`src/rtl/universal_shift_register_pkg.sv`:
```
`default_nettype none
// ============================================================================
// Package     : usr_pkg
// Description : Shared mode encoding for the universal shift register.
// Revision    : 1.0 - initial release
// ============================================================================
package usr_pkg;

  typedef logic [1:0] usr_mode_t;

  localparam usr_mode_t MODE_HOLD = 2'b00;
  localparam usr_mode_t MODE_SHL  = 2'b01;
  localparam usr_mode_t MODE_SHR  = 2'b10;
  localparam usr_mode_t MODE_LOAD = 2'b11;

endpackage
`default_nettype wire

```
`src/rtl/universal_shift_register_frame_counter.sv`:
```
`default_nettype none
// ============================================================================
// Module      : usr_frame_counter
// Description : Modulo-WIDTH shift counter with a registered frame_done pulse.
// Revision    : 1.0 - initial release
// ============================================================================
module usr_frame_counter #(
  parameter  int WIDTH = 8,
  localparam int CNT_W = $clog2(WIDTH)
) (
  input  logic             clk,
  input  logic             reset,
  input  logic             shift_evt,
  input  logic             restart,
  output logic [CNT_W-1:0] count,
  output logic             frame_done
);

  localparam logic [CNT_W-1:0] LAST = CNT_W'(WIDTH - 1);

  logic [CNT_W-1:0] count_q, count_d;
  logic             frame_q, frame_d;

  // restart (clear or load) outranks a shift event in the same cycle
  always_comb begin
    count_d = count_q;
    frame_d = 1'b0;
    if (restart) begin
      count_d = '0;
    end else if (shift_evt) begin
      if (count_q == LAST) begin
        count_d = '0;
        frame_d = 1'b1;
      end else begin
        count_d = count_q + 1'b1;
      end
    end
  end

  always_ff @(posedge clk or posedge reset) begin
    if (reset) begin
      count_q <= '0;
      frame_q <= 1'b0;
    end else begin
      count_q <= count_d;
      frame_q <= frame_d;
    end
  end

  assign count      = count_q;
  assign frame_done = frame_q;

endmodule
`default_nettype wire

```
`src/rtl/universal_shift_register.sv`:
```
`default_nettype none
// ============================================================================
// Module      : universal_shift_register
// Description : Left/right shift, parallel load, clear, enable, frame counter.
//               Define ROTATE_EN to add the rot port (rotate instead of shift).
// Revision    : 1.0 - initial release
// ============================================================================
module universal_shift_register
  import usr_pkg::*;
#(
  parameter  int WIDTH = 8,
  localparam int CNT_W = $clog2(WIDTH)
) (
  input  logic             clk,
  input  logic             reset,
  input  logic             en,
  input  logic             clr,
  input  usr_mode_t        mode,
`ifdef ROTATE_EN
  input  logic             rot,
`endif
  input  logic             sin_l,
  input  logic             sin_r,
  input  logic [WIDTH-1:0] pdata,
  output logic [WIDTH-1:0] data_out,
  output logic             sout_msb,
  output logic             sout_lsb,
  output logic [CNT_W-1:0] shift_count,
  output logic             frame_done
);

  logic [WIDTH-1:0] data_q, data_d;
  logic             fill_l, fill_r;
  logic             shift_evt, restart;

`ifdef ROTATE_EN
  assign fill_l = rot ? data_q[WIDTH-1] : sin_l;
  assign fill_r = rot ? data_q[0]       : sin_r;
`else
  assign fill_l = sin_l;
  assign fill_r = sin_r;
`endif

  always_comb begin
    data_d = data_q;
    if (clr) begin
      data_d = '0;
    end else if (en) begin
      case (mode)
        MODE_SHL:  data_d = {data_q[WIDTH-2:0], fill_l};
        MODE_SHR:  data_d = {fill_r, data_q[WIDTH-1:1]};
        MODE_LOAD: data_d = pdata;
        default:   data_d = data_q;
      endcase
    end
  end

  always_ff @(posedge clk or posedge reset) begin
    if (reset) data_q <= '0;
    else       data_q <= data_d;
  end

  assign shift_evt = !clr && en && ((mode == MODE_SHL) || (mode == MODE_SHR));
  assign restart   = clr || (en && (mode == MODE_LOAD));

  usr_frame_counter #(.WIDTH(WIDTH)) u_frame_counter (
    .clk        (clk),
    .reset      (reset),
    .shift_evt  (shift_evt),
    .restart    (restart),
    .count      (shift_count),
    .frame_done (frame_done)
  );

  assign data_out = data_q;
  assign sout_msb = data_q[WIDTH-1];
  assign sout_lsb = data_q[0];

endmodule
`default_nettype wire

```
`config.mk`:
```
export PLATFORM = ihp-sg13g2
export DESIGN_NAME = universal_shift_register
export DESIGN_NICKNAME = d
export VERILOG_FILES = /design/src/rtl/universal_shift_register_pkg.sv /design/src/rtl/universal_shift_register_frame_counter.sv /design/src/rtl/universal_shift_register.sv
export SDC_FILE = /design/constraint.sdc
export NUM_CORES = 1
export LEC_CHECK = 0
export BUFFER_PORTS_ARGS = -buffer_cell sg13g2_buf_2
export CORE_AREA = 18 18 81 84
export CTS_CLUSTER_SIZE = 7
export DETAILED_ROUTE_END_ITERATION = 8
export DIE_AREA = 0 0 99 102
export GPL_TIMING_DRIVEN = 0
export PLACE_DENSITY = 0.63
export SLEW_MARGIN = 20
export SYNTH_ARGS = -nofsm -noshare
export SYNTH_HDL_FRONTEND = slang
export SYNTH_SLANG_ARGS = --single-unit
```
`constraint.sdc`:
```
create_clock -name clk -period 0.8 [get_ports clk]
set_input_delay 0.12 -clock clk [delete_from_list [all_inputs] [get_ports clk]]
set_output_delay 0.12 -clock clk [all_outputs]
set_load 0.05 [all_outputs]
```
==> impl_metrics.tcl, run 1 <==
set metrics [dict create \
    cp-start-kind "input port" \
    first_global_vias 766 \
    drive_gt1_frac 0.363 \
    n_antenna_cell 0 \
    clockBufferDepth 2 \
    dieArea_mm2 0.0101 \
    dieWidth_um 99 \
    grt_overflow 0 \
    leakagePower_nw 147 \
    fin_crit_sh 0.927 \
    setup.worst_path.class "in -> reg" \
    hold_viol_final 0 \
    tap_cells 0 \
    cp_slowest_stage_delay_ps 190 \
    ioPinCount 30 \
    nets 141 \
    cts_buffers 3 \
    drt-initial-drc-count 71 \
    rsz0062_at_grt "false" \
    cts_tree "built" \
    yosys_warnings 1 \
    power.total_w 0.00133 \
    multiInputGateArea_um2 646 \
    drv_slew 0 \
    drtPass1Iterations 4 \
    drc 0 \
    setup_ws_ps 58.0 \
    path_cells "buf_2 -> buf_8 -> buf_2 -> mux2_1 -> o21ai_1 -> o21ai_1" \
    vias_per_cell 5.95 \
    fmax_mhz 1350 \
    metal4_length_um 76 \
    grt_pass1_wl_um 4820 \
    final-seq-area_um2 593 \
    instances_no_fill 124 \
    nFillCells 278 \
    dp_cells 119 \
    vias 738 \
    grt_usage 0.0434 \
    fp.coreArea_mm2 0.00401 \
    cp_data_arrival_time_ps 790 \
    power_density_mw_per_mm2 778 \
    routed_wirelength_um 3090 \
    die_h_um 102 \
    sw_frac_of_total 0.219 \
    period_minus_slack_ps 742 \
    critPathCaptureType "register" \
    p_seq_frac 0.645 \
    row_count 17 \
    synth_cell_types 21 \
    dr_wl_metal3_um 1320 \
    hold_ws_ps 91.3 \
    slew_headroom 0.914 \
    drv_fanout 0 \
    area_growth_pct 28.0 \
    grt_max_degree 9 \
    htree_levels 1 \
    critPathRequiredTime_ps 850 \
    wl_metal2_um 1690 \
    pre_cts_ws_ps -216 \
    netlist_area_mm2 0.00133 \
    place_congestion 0.513 \
    hold_path_class "in -> reg" \
    cp_max_fo 8 \
    cts-root-buf "buf_2" \
    ys_seq_area_frac 0.441 \
    ant_nets 0 \
    synth_nets 99 \
    drv_cap 0 \
    slowest_stage "mux2_1" \
    clkLatencyLatePin_ps 170 \
    outcome "complete, no violations" \
    antenna_found_initial 0 \
    finalSetupViolations 0 \
    worst_pin_slew_ps 214 \
    synthCells 83 \
    dp_hpwl_um 2430 \
    cellInternalPower_w 0.00104 \
    clock_sinks 12 \
    clkTransAtPathRegs_ps 60 \
    io_buffers 29 \
    avgSynthCellArea_um2 16.1 \
    p_clk_frac 0.162 \
    clock_skew_ps 16.0 \
    share_comb_of_total_power 0.192 \
    vdd_drop_max_uv 3980 \
    switching_power_w 0.000292 \
    wl_per_cell_um 24.9 \
    start_util 0.333 \
    ys_ff_latch 12 \
]
## per-layer routing
layer   global-route usage  share of wire  vias up
Metal5                   0              0        -
Metal4                   0          0.025        0
Metal1                   -              -      381
Metal3              0.0702           0.43       20
Metal2               0.107           0.55      337
## power groups by stage
stage	clock [W]	sequential, W	combinational, W
final	0.000216	0.000858	0.000256
after global placement	0	0.000874	0.000237
after CTS	0.000220	0.000857	0.000251
after global routing	0.000243	0.000858	0.000273
after detailed placement	0	0.000875	0.000249
after floorplan	0	0.000916	0.000118
## metrics by stage
step	utilization	instance area, um2	setup TNS, ps
4_1_cts	0.421	1690	0
2_1_floorplan	-	1340	0
3_5_place_dp	0.412	1650	-2000
5_1_grt	0.426	1710	0
6_report	0.426	1710	0
3_3_place_gp	0.400	1600	-27.5
## critical path, delay by kind of cell
kind	cells	cell delay [ps]
compound gates	2	160
mux	1	190
buf+inv	3	320
## registers in the layout, indices dropped and copies added, names as in the netlist
signal                      cells
u_frame_counter.count           3
u_frame_counter.frame_done      1
data_out                        8
## path summary, 6_finish.rpt
path,startpoint,slack [ps],depth (start not counted),to
max in group asynchronous,reset,380,3,data_out[7]
setup reg to reg,u_frame_counter.count[2],120,3,u_frame_counter.count[2]
hold reg to reg,data_out[6],330,2,data_out[6]
min in group asynchronous,reset,300,3,data_out[1]
hold / removal,clr,90,2,u_frame_counter.count[0]
setup / recovery,mode[0],60,6,data_out[5]
## area by class of cell
type / instances / area share
Buffer: 5 / 0.0393
Clock buffer: 4 / 0.0202
Inverter: 6 / 0.0191
Multi-Input combinational cell: 60 / 0.378
Sequential cell: 12 / 0.348
Timing Repair Buffer: 37 / 0.196
## cells by family after synthesis
logic type	count (synthesis)	synth area share
xor gates and xnor gates	1	0.0109
and+or+nand+nor	29	0.205
muxes	8	0.112
DFF	12	0.441
AOI/OAI and AO/OA	22	0.156
buffers and inverters	11	0.0748
## cell usage after synthesis (all sizes together)
library cell / count / area share
a21oi: 1 / 0.0068
nor2: 1 / 0.0054
nand2b: 1 / 0.011
nor3: 1 / 0.0068
a21o: 1 / 0.0095
mux2: 8 / 0.11
nand3b: 2 / 0.019
dfrbpq: 12 / 0.44
nand2: 5 / 0.027
a221oi: 1 / 0.011
and4: 1 / 0.011
buf: 5 / 0.050
xor2: 1 / 0.011
or2: 8 / 0.054
nand3: 9 / 0.061
inv: 6 / 0.024
o21ai: 19 / 0.13
or3: 1 / 0.0095
## cells in the final DEF, fill, tap and decap left out, types with 2 or more instances in the layout
master    netlist  layout
buf_2           0      35
o21ai_1        19      19
nand3_1         9       9
dfrbpq_1       12       9
or2_1           8       8
buf_1           2       7
inv_1           6       6
mux2_1          6       6
nand2_1         5       5
buf_4           2       3
dfrbpq_2        0       3
mux2_2          2       2
nand3b_1        2       2
## timing repair
item / 4_1_cts / 5_1_grt
pin swaps: 0 / 0
setup endpoints to repair: 5 / 6
hold buffers: 0 / 0
setup buffers: 0 / 1
resized for setup: 1 / 2
No activity file was read; power rests on OpenSTA's default activity.
==> run 2, diff against run 1 <==
- clock period: 0.8 -> 1 ns (I/O delays scaled with it)
==> impl_metrics.tcl, run 2 (synthesis gave the netlist of run 1 again) <==
set metrics [dict create \
    grt_max_degree 9 \
    leakagePower_nw 152 \
    htree_levels 1 \
    rsz0062_at_grt "false" \
    cts-root-buf "buf_2" \
    hold_buffers 0 \
    slew_headroom 0.903 \
    vdd_drop_max_uv 4760 \
    drtPass1Iterations 4 \
    most-common-layout-cells "buf_2, o21ai_1, dfrbpq_1" \
    final_common_cell "buf_2" \
    outcome "complete, no violations" \
    dieArea_mm2 0.0101 \
    cts_buffers 3 \
    pre_cts_ws_ps -62.8 \
    vias 727 \
    cp_max_fo 8 \
    drt-initial-drc-count 48 \
    power_density_mw_per_mm2 622 \
    place_congestion 0.514 \
    cp-start-kind "input port" \
    grt_pass1_wl_um 4870 \
    tap_cells 0 \
    dp_hpwl_um 2460 \
    critPathCaptureType "register" \
    setup.worst_path.class "in -> reg" \
    cp_data_arrival_time_ps 910 \
    area_growth_pct 25.6 \
    row_count 17 \
    grt_usage 0.0440 \
    n_antenna_cell 0 \
    clkLatencyLatePin_ps 170 \
    drive_gt1_frac 0.311 \
    start_util 0.333 \
    utilization 0.418 \
    crit_family "buffers and inverters" \
    vias_per_cell 5.96 \
    hold_viol_final 0 \
    clock_skew_ps 2.63 \
    cts_resized 0 \
    ant_nets 0 \
    fin_crit_sh 0.885 \
    first_global_vias 745 \
    clock_sinks 12 \
    io_buffers 29 \
    clkTransAtPathRegs_ps 70 \
    path_cells "buf_2 -> buf_8 -> buf_1 -> nor2_1 -> nand3b_1 -> a221oi_1" \
    cp_slowest_stage_delay_ps 200 \
    ioPinCount 30 \
    nFillCells 265 \
    fmax_mhz 1130 \
    antenna_found_initial 0 \
    setup_ws_ps 115 \
    nets 140 \
    slowest_stage "buf_1" \
    grt_overflow 0 \
    worst_pin_slew_ps 244 \
    postCtsSetupBuffers 0 \
    hold_ws_ps 111 \
    routed_wirelength_um 3100 \
    cts_tree "built" \
    period_minus_slack_ps 885 \
    clockBufferDepth 2 \
    dieWidth_um 99 \
    crit_buf_inv 3 \
    largest_reg_flops 8 \
    critPathRequiredTime_ps 1020 \
    drv_cap 0 \
    drc 0 \
    die_h_um 102 \
    drv_fanout 0 \
    drv_slew 0 \
    finalSetupViolations 0 \
    wl_per_cell_um 25.4 \
    hold_path_class "in -> reg" \
    fp.coreArea_mm2 0.00401 \
]
-- run 2: cell types whose count changed in the layout (fill, tap and decap cells not counted) --
cell      previous run  this run
buf_1                7         9
buf_4                3         2
buf_2               35        32
dfrbpq_2             3         0
dfrbpq_1             9        12
-- run 2: worst paths after layout --
| path | cells after the start | from | to | slack (ps) |
|---|---|---|---|---|
| hold reg to reg | 2 | data_out[6] | data_out[6] | 330 |
| min in group asynchronous | 3 | reset | u_frame_counter.count[0] | 340 |
| max in group asynchronous | 3 | reset | data_out[7] | 510 |
| setup reg to reg | 3 | u_frame_counter.count[0] | u_frame_counter.count[2] | 250 |
| setup / recovery | 6 | mode[0] | u_frame_counter.count[1] | 120 |
| hold / removal | 2 | clr | u_frame_counter.count[0] | 110 |
-- run 2: area by class of cell --
cell class	count	area [um2]	area share
Clock buffer	3	27.2	0.0163
Sequential cell	12	588	0.351
Buffer	5	67.1	0.0401
Multi-Input combinational cell	60	646	0.386
Timing Repair Buffer	36	314	0.187
Inverter	6	32.7	0.0195
-- run 2: power by group --
part	total [W]	internal, W	switching [W]
Combinational	0.000200	0.0000832	0.000117
Clock	0.000156	0.0000601	0.0000959
Sequential	0.000686	0.000671	0.0000143
-- run 2: layer usage --
| metal | track usage | wire [um] | vias to the layer above |
|---|---|---|---|
| Metal1 | - | - | 379 |
| Metal2 | 0.106 | 1640 | 328 |
| Metal3 | 0.0706 | 1370 | 20 |
| Metal4 | 0.00282 | 88 | 0 |
| Metal5 | 0 | 0 | - |
-- run 2: stage by stage --
step           power, W  instance area, um2  std cells  TNS (ps)
2_1_floorplan  0.000826                1330         83         0
3_3_place_gp   0.000887                1600        112         0
3_5_place_dp   0.000898                1650        119      -284
4_1_cts         0.00105                1670        122         0
5_1_grt         0.00108                1670        122         0
6_report        0.00104                1670        122         0
==> run 3, diff against run 2 <==
- CAP_MARGIN: unset -> 10
- CELL_PAD_IN_SITES_DETAIL_PLACEMENT: unset -> 0
- CELL_PAD_IN_SITES_GLOBAL_PLACEMENT: unset -> 1
- PLACE_DENSITY: 0.63 -> unset
- PLACE_DENSITY_LB_ADDON: unset -> 0.1
==> impl_metrics.tcl, run 3 (synthesis gave the netlist of run 1 again) <==
set metrics [dict create \
    place_congestion 0.500 \
    slowest_stage "buf_1" \
    most-common-layout-cells "buf_2, o21ai_1, dfrbpq_1" \
    period_minus_slack_ps 864 \
    vias_per_cell 5.79 \
    antenna_found_initial 0 \
    drv_fanout 0 \
    fin_crit_sh 0.864 \
    htree_levels 1 \
    drtPass1Iterations 4 \
    die_h_um 102 \
    area_growth_pct 25.6 \
    ant_nets 0 \
    drv_slew 0 \
    p_clk_frac 0.163 \
    tns_ps 0 \
    holdPathStages 2 \
    grt_pass1_wl_um 5010 \
    routed_wirelength_um 3170 \
    cp_data_arrival_time_ps 910 \
    sw_frac_of_total 0.228 \
    cts_resized 0 \
    cp-start-kind "input port" \
    io_buffers 29 \
    drc 0 \
    path_cells "buf_2 -> buf_8 -> buf_1 -> xor2_1 -> nand2_1 -> nor3_1" \
    hold_ws_ps 100 \
    slew_headroom 0.899 \
    r2r_end "u_frame_counter.count[2]" \
    cp_max_fo 8 \
    drt-initial-drc-count 14 \
    nets 140 \
    r2r-start "u_frame_counter.count[0]" \
    clkTransAtPathRegs_ps 80 \
    start_util 0.333 \
    grt_overflow 0 \
    fmax_mhz 1160 \
    setup.worst_path.class "in -> reg" \
    fp.coreArea_mm2 0.00401 \
    drv_cap 0 \
    min_from "clr" \
    cts-root-buf "buf_2" \
    critPathRequiredTime_ps 1050 \
    grt_max_degree 9 \
    min_to "u_frame_counter.count[0]" \
    postCtsSetupBuffers 0 \
    hold_viol_final 0 \
    power_density_mw_per_mm2 629 \
    cts_tree "built" \
    dieArea_mm2 0.0101 \
    n_antenna_cell 0 \
    rsz0062_at_grt "false" \
    switching_power_w 0.000240 \
    r2r_slack_ps 260 \
    vdd_drop_max_uv 2930 \
    leakagePower_nw 152 \
    tap_cells 0 \
    p_seq_frac 0.648 \
    hold_buffers 0 \
    clkLatencyLatePin_ps 180 \
    cts_buffers 3 \
    r2r_cells 3 \
    final_common_cell "buf_2" \
    cellInternalPower_w 0.000813 \
    ioPinCount 30 \
    critPathCaptureType "register" \
    dp_hpwl_um 2440 \
    hold_path_class "in -> reg" \
    dieWidth_um 99 \
    largest_reg_flops 8 \
    cp_slowest_stage_delay_ps 200 \
    nFillCells 271 \
    finalSetupViolations 0 \
    first_global_vias 740 \
    worst_pin_slew_ps 254 \
    grt_usage 0.0463 \
    drive_gt1_frac 0.311 \
    clock_skew_ps 6.61 \
    vias 706 \
    clockBufferDepth 2 \
    row_count 17 \
    clock_sinks 12 \
    outcome "complete, no violations" \
    wl_per_cell_um 26.0 \
    share_comb_of_total_power 0.189 \
]
[run 3: cell counts in the layout (fill, tap and decap cells not counted)]
Identical to the previous run, type by type.
[run 3: worst max-delay path by stage]
stage | depth (start not counted) | endpoint | startpoint | slack, ps
floorplan | 3 | u_frame_counter.count[2] | u_frame_counter.count[0] | 170
global placement | 4 | data_out[7] | clr | 100
detailed placement | 6 | u_frame_counter.frame_done | mode[0] | -80
CTS | 6 | u_frame_counter.frame_done | mode[0] | 120
global route | 6 | u_frame_counter.frame_done | mode[0] | 30
finish | 6 | u_frame_counter.frame_done | mode[0] | 140
[run 3: power by group through the flow]
stage	registers, W	clock network, W	logic [W]
after floorplan	0.000731	0	0.0000944
after global placement	0.000698	0	0.000194
after detailed placement	0.000698	0	0.000200
after CTS	0.000684	0.000173	0.000201
after global routing	0.000684	0.000194	0.000216
final	0.000683	0.000172	0.000199
[run 3: through the flow]
| stage | total power, W | instances | util | cell area [um2] | worst slack, ps |
|---|---|---|---|---|---|
| global placement | 0.000892 | 112 | 0.398 | 1600 | 103 |
| finish | 0.00105 | 122 | 0.418 | 1670 | 136 |
| floorplan | 0.000826 | 83 | - | 1330 | 166 |
| global route | 0.00109 | 122 | 0.418 | 1670 | 33.6 |
| CTS | 0.00106 | 122 | 0.418 | 1670 | 116 |
| detailed placement | 0.000899 | 119 | 0.411 | 1650 | -76.3 |
[run 3: cell type report]
| cell class | instances | area [um2] | share of cell area |
|---|---|---|---|
| sequential | 12 | 588 | 0.351 |
| multi-input combinational | 60 | 646 | 0.386 |
| buffer | 5 | 67.1 | 0.0401 |
| timing repair buffer | 36 | 314 | 0.187 |
| inverter | 6 | 32.7 | 0.0195 |
| clock buffer | 3 | 27.2 | 0.0163 |
[run 3: worst max-delay path, delay by kind of cell]
kind | cells | cell delay, ps
buffers and inverters | 3 | 390
and+or+nand+nor | 2 | 190
xor gates and xnor gates | 1 | 190
[run 3: layer usage]
layer   wire length (um)  vias up  global-route usage
Metal3              1480       19              0.0747
Metal4                81        2                   0
Metal5                 9        -                   0
Metal1                 -      379                   -
Metal2              1600      306               0.114
